**src/rtl/pe_svc_pkg.sv**
```systemverilog
// Shared types and sizes for the 64-requester priority-encoder grant sequencer.
package pe_svc_pkg;

  localparam int unsigned N_REQ = 64;
  localparam int unsigned IDX_W = 6;
  localparam int unsigned CNT_W = 3;

  typedef enum logic [1:0] {
    IDLE,
    SETTLE,
    ISSUE
  } state_t;

  // True when exactly one bit of v is set.
  function automatic logic is_single(input logic [N_REQ-1:0] v);
    return (v != '0) && ((v & (v - N_REQ'(1))) == '0);
  endfunction

endpackage

```
**src/rtl/pe64_grant_seq_if.sv**
```systemverilog
// Load and grant handshakes of the grant sequencer.
interface pe64_grant_seq_if;

  logic                              load_valid;
  logic                              load_ready;
  logic [pe_svc_pkg::N_REQ-1:0]      load_vec;
  logic                              grant_valid;
  logic                              grant_ready;
  logic [pe_svc_pkg::IDX_W-1:0]      grant_idx;
  logic                              grant_last;

  modport slave (
    input  load_valid, load_vec, grant_ready,
    output load_ready, grant_valid, grant_idx, grant_last
  );

  modport master (
    output load_valid, load_vec, grant_ready,
    input  load_ready, grant_valid, grant_idx, grant_last
  );

endinterface

```
**src/rtl/onehot2bin64.sv**
```systemverilog
// Combinational one-hot to binary converter with zero and multi-hot detection.
module onehot2bin64
  import pe_svc_pkg::*;
(
  input  logic [N_REQ-1:0] onehot,
  output logic [IDX_W-1:0] idx,
  output logic             zero,
  output logic             multi
);

  // OR of set-bit positions; only meaningful when the input is truly one-hot.
  always_comb begin
    idx = '0;
    for (int i = 0; i < N_REQ; i++) begin
      if (onehot[i]) idx = idx | IDX_W'(i);
    end
  end

  assign zero  = (onehot == '0);
  assign multi = ((onehot & (onehot - N_REQ'(1))) != '0);

endmodule

```
**src/rtl/pe64_grant_seq.sv**
```systemverilog
// Sequences grants for a 64-bit request vector through an external priority
// encoder with PE_LAT cycles of settle latency.
module pe64_grant_seq
  import pe_svc_pkg::*;
#(
  parameter int unsigned PE_LAT = 1
) (
  input  logic              clk,
  input  logic              rst_n,
  pe64_grant_seq_if.slave   bus,
  output logic [N_REQ-1:0]  pe_req,
  input  logic [N_REQ-1:0]  pe_onehot,
  output logic              busy,
  output logic              err_onehot
);

  state_t                 state;
  logic [CNT_W-1:0]       cnt;
  logic [IDX_W-1:0]       enc_idx;
  logic                   enc_zero;
  logic                   enc_multi;
  logic                   enc_bad;
  logic [N_REQ-1:0]       clr_mask;
  logic [N_REQ-1:0]       pend_clr;

  onehot2bin64 u_conv (
    .onehot (pe_onehot),
    .idx    (enc_idx),
    .zero   (enc_zero),
    .multi  (enc_multi)
  );

  // The encoder answer must name exactly one still-pending requester.
  assign enc_bad = enc_zero | enc_multi | ((pe_onehot & ~pe_req) != '0);

  always_comb begin
    clr_mask = '0;
    clr_mask[bus.grant_idx] = 1'b1;
  end

  assign pend_clr = pe_req & ~clr_mask;

  always_ff @(posedge clk or negedge rst_n) begin
    if (!rst_n) begin
      state           <= IDLE;
      pe_req          <= '0;
      cnt             <= '0;
      bus.grant_idx   <= '0;
      err_onehot      <= 1'b0;
      bus.load_ready  <= 1'b1;
      busy            <= 1'b0;
      bus.grant_valid <= 1'b0;
      bus.grant_last  <= 1'b0;
    end else begin
      case (state)
        IDLE: begin
          // An all-zero vector is accepted and dropped without leaving IDLE.
          if (bus.load_valid && (bus.load_vec != '0)) begin
            pe_req         <= bus.load_vec;
            cnt            <= CNT_W'(PE_LAT);
            state          <= SETTLE;
            bus.load_ready <= 1'b0;
            busy           <= 1'b1;
            bus.grant_last <= is_single(bus.load_vec);
          end
        end
        SETTLE: begin
          if (cnt <= CNT_W'(1)) begin
            cnt <= '0;
            if (enc_bad) begin
              err_onehot     <= 1'b1;
              pe_req         <= '0;
              state          <= IDLE;
              bus.load_ready <= 1'b1;
              busy           <= 1'b0;
              bus.grant_last <= 1'b0;
            end else begin
              bus.grant_idx   <= enc_idx;
              bus.grant_valid <= 1'b1;
              state           <= ISSUE;
            end
          end else begin
            cnt <= cnt - CNT_W'(1);
          end
        end
        ISSUE: begin
          if (bus.grant_ready) begin
            bus.grant_valid <= 1'b0;
            pe_req          <= pend_clr;
            bus.grant_last  <= is_single(pend_clr);
            if (pend_clr == '0) begin
              state          <= IDLE;
              bus.load_ready <= 1'b1;
              busy           <= 1'b0;
            end else begin
              state <= SETTLE;
              cnt   <= CNT_W'(PE_LAT);
            end
          end
        end
        default: begin
          state           <= IDLE;
          pe_req          <= '0;
          bus.load_ready  <= 1'b1;
          busy            <= 1'b0;
          bus.grant_valid <= 1'b0;
          bus.grant_last  <= 1'b0;
        end
      endcase
    end
  end

endmodule

```
**src/flat_wrapper.sv**
```systemverilog
// flat-port wrapper written by rule: the top's interface ports become plain ports
module pe64_grant_seq_flat import pe_svc_pkg::*;
#(
  parameter int unsigned PE_LAT = 1
)
  (clk, rst_n, pe_req, pe_onehot, busy, err_onehot, bus_load_valid, bus_load_vec, bus_grant_ready, bus_load_ready, bus_grant_valid, bus_grant_idx, bus_grant_last);
  pe64_grant_seq_if bus_i ();
  input  logic clk;
  input  logic rst_n;
  output logic [N_REQ-1:0] pe_req;
  input  logic [N_REQ-1:0] pe_onehot;
  output logic busy;
  output logic err_onehot;
  input wire logic [$bits(bus_i.load_valid)-1:0] bus_load_valid;
  input wire logic [$bits(bus_i.load_vec)-1:0] bus_load_vec;
  input wire logic [$bits(bus_i.grant_ready)-1:0] bus_grant_ready;
  output wire logic [$bits(bus_i.load_ready)-1:0] bus_load_ready;
  output wire logic [$bits(bus_i.grant_valid)-1:0] bus_grant_valid;
  output wire logic [$bits(bus_i.grant_idx)-1:0] bus_grant_idx;
  output wire logic [$bits(bus_i.grant_last)-1:0] bus_grant_last;
  assign bus_i.load_valid = bus_load_valid;
  assign bus_i.load_vec = bus_load_vec;
  assign bus_i.grant_ready = bus_grant_ready;
  assign bus_load_ready = bus_i.load_ready;
  assign bus_grant_valid = bus_i.grant_valid;
  assign bus_grant_idx = bus_i.grant_idx;
  assign bus_grant_last = bus_i.grant_last;
  pe64_grant_seq #(.PE_LAT(PE_LAT)) u_core (.clk(clk), .rst_n(rst_n), .bus(bus_i), .pe_req(pe_req), .pe_onehot(pe_onehot), .busy(busy), .err_onehot(err_onehot));
endmodule
```
**config.mk**
```make
export PLATFORM = ihp-sg13g2
export DESIGN_NAME = pe64_grant_seq_flat
export DESIGN_NICKNAME = d
export VERILOG_FILES = /design/src/rtl/pe_svc_pkg.sv /design/src/rtl/pe64_grant_seq_if.sv /design/src/rtl/onehot2bin64.sv /design/src/rtl/pe64_grant_seq.sv /design/src/flat_wrapper.sv
export SDC_FILE = /design/constraint.sdc
export NUM_CORES = 1
export LEC_CHECK = 0
export BUFFER_PORTS_ARGS = -buffer_cell sg13g2_buf_2
export CAP_MARGIN = 20
export CORE_ASPECT_RATIO = 0.6
export CORE_UTILIZATION = 35
export DETAILED_ROUTE_END_ITERATION = 6
export GPL_ROUTABILITY_DRIVEN = 0
export SLEW_MARGIN = 20
export SYNTH_ARGS = -nofsm -noshare
export SYNTH_HDL_FRONTEND = slang
export SYNTH_SLANG_ARGS = --single-unit
```
**constraint.sdc**
```tcl
create_clock -name clk -period 3.35 [get_ports clk]
set_input_delay 0.67 -clock clk [delete_from_list [all_inputs] [get_ports clk]]
set_output_delay 0.67 -clock clk [all_outputs]
set_load 0.01 [all_outputs]
```
==> flow_summary.yaml, run 1 <==
run_status:
  violations: "fanout limit"
  status: "finished, violations left"
floorplanning:
  top_level_ports: 207
  fp.dieH_um: 197
  die-area_mm2: 0.0600
  start_util_pct: 35.8
  fp.dieW_um: 305
  rows: 42
  taps: 0
  coreArea_mm2: 0.0428
clock_tree:
  cts_hold_repair.buffers: 0
  cts.clk_slew.worst_paths_ps: 30
  postCtsSetupBuffers: 0
  cts_made_buffers: 17
  cts_tree: "done"
  cts_sinks: 80
  post_cts_resized: 0
  clock_tree.root_cell: "buf_8"
  clk_latency_ps: 310
  clock_path_buffers: 2
  h-tree-depth: 4
finish:
  final_nets: 1651
  final_common_cell: "buf_2"
  design_area_mm2: 0.0177
  final_cell_mix: "214 x buf_2, 201 x o21ai_1, 99 x nand2_1"
  syn_to_final_growth_pct: 15.6
  layout-drive-gt1-share_pct: 16.3
  antennaDiodeCount: 0
  fill_cells: 2840
grt:
  grt_max_degree: 17
  antenna_found_initial: 0
  grtUsageTotal_pct: 12.6
  grt_pass1_wl_um: 84100
  overflow: 0
  grt_pass1_vias: 10900
worst_setup_path:
  rr_worst_depth: 12
  reg2reg_slack_ps: 330
  cp-start-kind: "flop"
  crit_arrival_ps: 3190
  r2r_end: "u_core.bus.grant_last"
  path_buf_inv: 3
  critPathKind: "reg -> reg"
  cp_max_fo: 8
  critPathTopFamily: "simple AND/OR/NAND/NOR gates"
  crit_slowest_cell: "nand4_1"
  worstSetupEndpointType: "flop"
  required_ps: 3510
  r2r_start: "u_core.bus.grant_idx[0]"
  max_stage_delay_ps: 420
  crit_chain: "buf_1 > buf_2 > and2_1 > buf_1 > nand3_1 > a22oi_1 > nand4_1 > nor3_1 > nor2_1 > nor4_1 > nand4_1 > o21ai_1"
detailed_routing:
  drc: 0
  via_per_inst: 7.31
  first_iter_violations: 1116
  num_vias: 11100
  firstDrtPassIters: 5
  avgRoutedWirePerCell_um: 39.2
  routed_wl_um: 59500
  antenna_left: 0
logic_synthesis:
  synth_flop_cell: "dfrbpq_1"
  yosysTopAreaCell: "dfrbpq_1"
  synth_nets: 1433
  synth_cell_type_count: 35
  syn_avg_cell_area_um2: 11.8
  yosysTopAreaCellShare_pct: 25.6
  synth-seq-cells: 80
  ys_seq_area_share_pct: 25.6
  yosys_warnings: 1
  synthTopCellsByArea: "dfrbpq_1 26%, o21ai_1 12%, a21oi_1 5.5%"
  syn-cell-area_mm2: 0.0153
  synthCells: 1301
hold_path:
  min_to: "u_core.cnt[2]"
  min_path_cells: 2
  worstHoldStart: "u_core.cnt[2]"
  hold_class: "reg -> reg"
power:
  comb_power_share_pct: 31.4
  vdd_drop_max_v: 0.00501
  clockPowerShare_pct: 24.2
  p_int_mw: 2.85
  seqPwrFrac_pct: 44.4
  leakagePower_nw: 1630
  power.density_mw_per_mm2: 243
  switchingPower_mw: 1.45
  swShare_pct: 33.7
timing:
  rsz0062_at_grt: "false"
  slew_headroom_pct: 81.8
  finalMaxSlewViolations: 0
  tightest_slew_ps: 457
  hold_viol: 0
  period_needed_ps: 3020
  tns_ps: 0
  finalCritPeriodShare_pct: 90.2
  finalSetupViolations: 0
  final.setup_skew_ps: 7.03
  drv_fanout: 1
  fmax_mhz: 331
placement:
  placed_area_mm2: 0.0169
  portBuffers: 206
  dpl.hpwl_um: 50500
flow_run:
  maxCapViolations: 0
[final cells by class]
class / instances / area (um^2) / share of cell area, %
Timing Repair Buffer: 301 / 2650 / 15.0
Inverter: 98 / 533 / 3.02
Sequential cell: 80 / 3920 / 22.2
Multi-Input combinational cell: 1021 / 9830 / 55.6
Clock buffer: 17 / 749 / 4.24
[worst max path at each step]
stage               cells past startpoint                    start  slack, ps                    end
floorplan                              14            pe_onehot[34]        700  u_core.bus.grant_last
detailed placement                     14             pe_onehot[3]        150       u_core.pe_req[0]
global route                           12  u_core.bus.grant_idx[0]        230  u_core.bus.grant_last
CTS                                    14             pe_onehot[3]        490       u_core.pe_req[1]
finish                                 12  u_core.bus.grant_idx[0]        330  u_core.bus.grant_last
global placement                       14            pe_onehot[23]        230       u_core.pe_req[7]
[power groups by stage]
stage | logic, mW | registers, mW | clock network, mW
floorplan | 0.769 | 1.77 | 0
global placement | 1.28 | 1.91 | 0
detailed placement | 1.29 | 1.91 | 0
CTS | 1.30 | 1.90 | 1.05
global route | 1.44 | 1.93 | 1.09
finish | 1.35 | 1.91 | 1.04
[routing by layer]
layer | global-route usage (%) | vias to the layer above | share of wire [%] | wire, um
Metal1 | - | 5137 | - | -
Metal2 | 25.5 | 5214 | 42 | 24700
Metal3 | 23.8 | 625 | 51 | 30200
Metal4 | 0.388 | 106 | 5.3 | 3170
Metal5 | 0.621 | - | 2.5 | 1460
[cell families after synthesis]
kind of cell / Yosys count / share of synthesized area (%)
AND/OR/NAND/NOR: 656 / 40.6
AO/OA/AOI/OAI: 351 / 22.1
buffers and inverters: 200 / 10.1
flip-flops: 80 / 25.6
multiplexers: 12 / 1.42
XOR/XNOR: 2 / 0.190
[synthesized netlist by cell type, drive strengths merged (15+ instances only)]
library cell  number
o21ai            201
buf              102
nand2            101
nor2              99
inv               98
a21oi             93
dfrbpq            80
nor4              66
nand4             63
nand2b            61
nand3             57
nor3              41
and2              36
nor2b             35
or2               29
a22oi             27
or4               27
a21o              16
and4              15
[worst min-delay path, stage by stage (launching register included)]
cell and delay, ps:
dfrbpq_1 190, inv_1 50, a21oi_1 30
[sequential cells by signal (all words and copies together) (netlist names)]
name,count
u_core.bus.load_ready,1
u_core.bus.grant_valid,1
u_core.bus.grant_idx,6
u_core.pe_req,64
u_core.cnt,3
u_core.bus.grant_last,1
u_core.busy,1
u_core.err_onehot,1
u_core.state,2
[stage by stage]
| stage | setup slack [ps] | hold slack, ps | utilization, % | std cells | power, mW |
|---|---|---|---|---|---|
| finish | 327 | 300 | 41.4 | 1517 | 4.30 |
| detailed placement | 155 | 286 | 39.6 | 1500 | 3.20 |
| floorplan | 699 | 269 | - | 1301 | 2.54 |
| CTS | 489 | 296 | 41.4 | 1517 | 4.24 |
| global route | 230 | 318 | 41.4 | 1517 | 4.46 |
| global placement | 229 | 292 | 39.6 | 1499 | 3.19 |
Note: power is estimated with default switching activity, not from simulation.
==> inputs of run 2 (changes only) <==
--- a/config.mk
+++ b/config.mk
@@ -5,6 +5,7 @@
 export SDC_FILE = /design/constraint.sdc
 export NUM_CORES = 1
 export LEC_CHECK = 0
+export ABC_AREA = 1
 export BUFFER_PORTS_ARGS = -buffer_cell sg13g2_buf_2
 export CAP_MARGIN = 20
 export CORE_ASPECT_RATIO = 0.6
==> run 2 against run 1 <==
The run still ends with fanout limit unresolved. Clock-buffer cell count did not move. Synthesized area fell by 10%. Worst setup slack got worse by 250 ps. Sequential cell count did not move. Wire length fell by 10%. First-iteration DRC count fell by 26%. Worst hold slack got worse by 21 ps. Final cell count rose by 7.4%. Critical path depth rose by 12. Global-route usage fell by 0.22 points. Fmax fell by 7.5%. Clock power barely moved. Largest cell class unchanged.
==> flow_summary.yaml, run 2 <==
run_status:
  status: "finished, violations left"
  violations: "fanout limit"
clock_tree:
  h-tree-depth: 4
  clock_tree.root_cell: "buf_8"
  cts_made_buffers: 17
  clock_path_buffers: 2
  cts.clk_slew.worst_paths_ps: 30
  cts_sinks: 80
  cts_tree: "done"
  clk_latency_ps: 310
worst_setup_path:
  crit_arrival_ps: 3450
  required_ps: 3530
  rr_worst_depth: 24
  reg2reg_slack_ps: 80
  worstSetupEndpointType: "flop"
  r2r_end: "u_core.bus.grant_last"
  cp-start-kind: "flop"
  r2r_start: "u_core.bus.grant_idx[2]"
  critPathKind: "reg -> reg"
  cp_max_fo: 7
finish:
  antennaDiodeCount: 0
  instances_no_fill: 1629
  layout-drive-gt1-share_pct: 20.4
  final_cell_mix: "217 x buf_2, 215 x inv_1, 196 x nand2_1"
  final_common_cell: "buf_2"
  design_area_mm2: 0.0179
  fill_cells: 2503
  reg_top3: "u_core.pe_req (64), u_core.bus.grant_idx (6), u_core.cnt (3)"
  largest_reg_flops: 64
  final_nets: 1763
  syn_to_final_growth_pct: 30.1
  top_register: "u_core.pe_req"
floorplanning:
  taps: 0
  die-area_mm2: 0.0548
  top_level_ports: 207
  fp.dieH_um: 189
  coreArea_mm2: 0.0386
  rows: 40
  fp.dieW_um: 291
  start_util_pct: 35.6
detailed_routing:
  firstDrtPassIters: 5
  wl_metal2_um: 22200
  antenna_left: 0
  routed_wl_um: 53400
  via_per_inst: 6.36
  metal3_length_um: 27800
  dr_wl_metal4_um: 3100
  avgRoutedWirePerCell_um: 32.8
  drc: 0
  first_iter_violations: 824
  num_vias: 10400
timing:
  drv_fanout: 1
  period_needed_ps: 3270
  final.setup_skew_ps: 12.6
  slew_headroom_pct: 82.5
  tightest_slew_ps: 439
  postLayoutSetupSlackWorst_ps: 81.5
  hold_viol: 0
  finalSetupViolations: 0
  rsz0062_at_grt: "true"
  fmax_mhz: 306
  finalMaxSlewViolations: 0
  finalCritPeriodShare_pct: 97.6
logic_synthesis:
  synth_nets: 1357
  yosysTopAreaCell: "dfrbpq_1"
  synth_flop_cell: "dfrbpq_1"
  syn-cell-area_mm2: 0.0137
  yosys_warnings: 1
  synth_cell_type_count: 34
  synth-seq-cells: 80
  ys_top_cells_by_count: "218 x inv_1, 202 x nand2_1, 139 x o21ai_1"
  synthTopCellsByArea: "dfrbpq_1 29%, nand2_1 11%, o21ai_1 9.2%"
  synthCells: 1225
  syn_avg_cell_area_um2: 11.2
  yosysTopAreaCellShare_pct: 28.5
  synth.most_common_cell: "inv_1"
  ys_seq_area_share_pct: 28.5
grt:
  antenna_found_initial: 0
  grtUsageTotal_pct: 12.4
  grt_max_degree: 17
  grt_pass1_wl_um: 76000
  overflow: 0
  grt_pass1_vias: 10200
placement:
  preCtsSetupSlack_ps: -185
  dp.cells: 1589
  portBuffers: 206
  dpl.hpwl_um: 46000
  placed_area_mm2: 0.0168
flow_run:
  maxCapViolations: 0
hold_path:
  worstHoldStart: "u_core.cnt[2]"
  min_path_cells: 1
  min_to: "u_core.cnt[2]"
  hold_class: "reg -> reg"
power:
  leakagePower_nw: 1370
  vdd_drop_max_v: 0.0124
  power.density_mw_per_mm2: 300
==> run 2: repair_timing <==
item,4_1_cts,5_1_grt
hold buffers,0,0
endpoints found under the hold margin,0,0
setup buffers,0,23
endpoints found under the setup margin,0,74
resized for setup,0,32
==> run 2: worst max-delay path, cell delays in order, from the launching register on <==
cell	delay [ps]
dfrbpq_2	240
buf_1	130
nor3_2	130
nand2_2	80
nand2_2	60
nand3_1	160
nor3_2	130
nand4_1	180
nor3_2	120
nand4_1	230
nor3_2	150
nand4_1	200
nor3_2	130
nand4_1	170
nor3_2	130
nand2_1	130
nor2_1	80
nand2b_1	80
nand2_1	60
nor2b_1	80
nand3_1	110
nor2_1	80
nor2b_2	110
nand3_1	100
a21oi_1	70
==> run 2: power by group <==
part           switching [mW]  internal (mW)
registers               0.219           1.74
logic                    1.48          0.871
clock network           0.343          0.715
==> run 2: worst max-delay path by stage <==
stage	startpoint	to	slack [ps]	depth (start not counted)
after floorplan	bus_load_vec[2]	u_core.bus.grant_last	130	31
after global placement	pe_onehot[30]	u_core.pe_req[40]	-110	32
after detailed placement	pe_onehot[30]	u_core.pe_req[40]	-190	32
after CTS	u_core.bus.grant_idx[1]	u_core.bus.grant_last	50	23
after global routing	bus_load_vec[1]	u_core.bus.grant_last	-160	31
final	u_core.bus.grant_idx[2]	u_core.bus.grant_last	80	24
==> run 2: kinds of logic (layout without fill, tap and decap cells) <==
group	after synthesis	in the layout	share of synthesized area, %
buf+inv	262	666	12.9
compound gates	329	329	23.6
simple gates	554	554	35.0
flops	80	80	28.5
==> run 2: per-stage QoR <==
step	utilization, %	TNS [ps]	power [mW]	hold WS, ps
floorplan	-	0	3.16	260
global placement	43.5	-5210	4.19	272
detailed placement	43.5	-10920	4.22	273
CTS	45.5	0	5.28	281
global route	46.3	-182	5.62	295
finish	46.3	0	5.37	279
==> run 2: area by class of cell <==
type                    instances  area [um^2]  area share, %
flip-flops and latches         80         3920           21.9
repair buffers                426         3790           21.2
clock buffers                  17          749           4.19
multi-input cells             883         8190           45.8
inverters                     223         1230           6.89
==> run 2: layer usage <==
| layer | global-route usage [%] | part of all wire [%] | up-vias |
|---|---|---|---|
| Metal1 | - | - | 5035 |
| Metal3 | 23.6 | 52 | 530 |
| Metal2 | 25.3 | 42 | 4757 |
| Metal5 | 0.100 | 0.52 | - |
| Metal4 | 0.432 | 5.8 | 33 |
==> inputs of run 3 (changes only) <==
--- a/config.mk
+++ b/config.mk
@@ -8,7 +8,7 @@
 export ABC_AREA = 1
 export BUFFER_PORTS_ARGS = -buffer_cell sg13g2_buf_2
 export CAP_MARGIN = 20
-export CORE_ASPECT_RATIO = 0.6
+export CORE_ASPECT_RATIO = 1.2
 export CORE_UTILIZATION = 35
 export DETAILED_ROUTE_END_ITERATION = 6
 export GPL_ROUTABILITY_DRIVEN = 0
@@ -16,3 +16,4 @@
 export SYNTH_ARGS = -nofsm -noshare
 export SYNTH_HDL_FRONTEND = slang
 export SYNTH_SLANG_ARGS = --single-unit
+export TNS_END_PERCENT = 5
==> run 3 against run 2 <==
The run ends with fanout limit, setup timing unresolved. Register-to-register slack worse by 110 ps. Clock-buffer cell count did not move. Largest cell class unchanged. First-iteration DRC count up 46%. Critical path type unchanged. Clock skew down 2.0 ps. Final cell count is 0.68% higher.
==> flow_summary.yaml, run 3 (same netlist as run 2, synthesis figures left out) <==
floorplanning:
  top_level_ports: 207
  coreArea_mm2: 0.0389
  fp.dieW_um: 216
  fp.dieH_um: 252
  taps: 0
  start_util_pct: 35.4
  die-area_mm2: 0.0544
  rows: 57
run_status:
  violations: "fanout limit, setup timing"
  status: "finished, violations left"
finish:
  final_cell_mix: "224 x buf_2, 215 x inv_1, 186 x buf_1"
  instances_no_fill: 1640
  final_common_cell: "buf_2"
  reg_top3: "u_core.pe_req (64), u_core.bus.grant_idx (6), u_core.cnt (3)"
  fill_cells: 2499
  final_nets: 1774
  largest_reg_flops: 64
  syn_to_final_growth_pct: 33.1
  layout-drive-gt1-share_pct: 23.2
  top_register: "u_core.pe_req"
  antennaDiodeCount: 0
  design_area_mm2: 0.0183
placement:
  dpl.hpwl_um: 44300
  dp.cells: 1598
  preCtsSetupSlack_ps: -501
  placed_area_mm2: 0.0168
  portBuffers: 206
detailed_routing:
  via_per_inst: 6.49
  wl_metal2_um: 24400
  metal3_length_um: 21900
  firstDrtPassIters: 5
  routed_wl_um: 51900
  antenna_left: 0
  dr_wl_metal4_um: 5370
  drc: 0
  avgRoutedWirePerCell_um: 31.6
  first_iter_violations: 1205
  num_vias: 10600
power:
  leakagePower_nw: 1370
  vdd_drop_max_v: 0.0106
  power.density_mw_per_mm2: 296
timing:
  finalMaxSlewViolations: 0
  rsz0062_at_grt: "true"
  hold_viol: 0
  finalCritPeriodShare_pct: 101
  fmax_mhz: 296
  finalSetupViolations: 1
  final.setup_skew_ps: 10.6
  hold_slack_ps: 280
  drv_fanout: 1
  period_needed_ps: 3380
  postLayoutSetupSlackWorst_ps: -29.2
  tightest_slew_ps: 510
  slew_headroom_pct: 79.7
worst_setup_path:
  cp-start-kind: "flop"
  r2r_start: "u_core.bus.grant_idx[3]"
  worstSetupEndpointType: "flop"
  cp_max_fo: 6
  reg2reg_slack_ps: -30
  required_ps: 3520
  crit_arrival_ps: 3550
  r2r_end: "u_core.bus.grant_last"
  critPathKind: "reg -> reg"
  rr_worst_depth: 27
grt:
  grtUsageTotal_pct: 12.1
  grt_pass1_wl_um: 73400
  antenna_found_initial: 0
  grt_pass1_vias: 9845
  overflow: 0
  grt_max_degree: 17
clock_tree:
  clock_path_buffers: 2
  clock_tree.root_cell: "buf_8"
  clk_latency_ps: 300
  cts.clk_slew.worst_paths_ps: 30
  cts_tree: "done"
  cts_hold_repair.buffers: 0
  h-tree-depth: 4
  cts_made_buffers: 17
  cts_sinks: 80
hold_path:
  hold_class: "reg -> reg"
  min_to: "u_core.cnt[2]"
  min_path_cells: 1
  worstHoldStart: "u_core.cnt[2]"
flow_run:
  maxCapViolations: 0
==> run 3: changes by cell type in the layout (fill, tap and decap cells not counted), moves of 5 or more <==
cell / change
nand2_1: -16
nand2_2: +16
buf_2: +7
nor2_1: -6
nor2_2: +6
buf_1: -5
buf_4: +5
==> run 3: metal layers <==
layer / track usage [%] / part of all wire (%)
Metal4: 1.36 / 10
Metal2: 29.7 / 47
Metal3: 18.4 / 42
Metal5: 0.0326 / 0.38
==> run 3: worst max path at each step <==
stage / startpoint / end / slack (ps) / cells past startpoint
floorplan: bus_load_vec[2] / u_core.bus.grant_last / 130 / 31
global placement: pe_onehot[13] / u_core.bus.grant_last / -240 / 33
detailed placement: pe_onehot[13] / u_core.pe_req[53] / -500 / 34
CTS: u_core.bus.grant_idx[5] / u_core.bus.grant_last / 3 / 29
global route: u_core.bus.grant_idx[3] / u_core.bus.grant_last / -240 / 28
finish: u_core.bus.grant_idx[3] / u_core.bus.grant_last / -30 / 27
==> run 3: timing repair <==
action | CTS | global route
setup endpoints to repair | 18 | 74
pin swaps | 1 | 30
setup buffers | 1 | 24
gates resized for setup | 8 | 83
==> run 3: area by class of cell <==
cell class              instances  area, um^2  share of cell area [%]
multi-input cells             883        8310                    45.4
repair buffers                437        4070                    22.3
flip-flops and latches         80        3930                    21.5
clock buffers                  17         749                    4.10
inverters                     223        1230                    6.73
==> run 3: power breakdown <==
group / switching (mW) / internal, mW / total, mW
Sequential: 0.211 / 1.74 / 1.95
Clock: 0.326 / 0.714 / 1.04
Combinational: 1.45 / 0.965 / 2.41
==> run 3: through the flow <==
step	util (%)	power [mW]	setup TNS (ps)
2_1_floorplan	-	3.16	0
3_3_place_gp	43.2	4.12	-15430
3_5_place_dp	43.2	4.16	-22420
4_1_cts	45.2	5.22	0
5_1_grt	47.0	5.69	-1320
6_report	47.0	5.41	-29.2
==> run 3: worst max-delay path: stages, from the launching register on <==
cell and delay [ps]:
dfrbpq_2 220, nor3_2 190, buf_2 140, nand2_2 70, nand2_2 50, nand4_1 170
buf_4 130, nor3_2 80, nand4_1 190, nor3_2 140, nand4_1 130, buf_2 120
nor3_2 90, buf_2 120, nand3_1 130, buf_2 120, o21ai_1 130, nand3_1 160
nor2_2 100, nand3_1 70, nor2b_1 70, nand2_1 70, nor2b_1 70, nand3_1 100
nor2_1 70, nor2b_2 110, nand3_1 120, a21oi_1 90
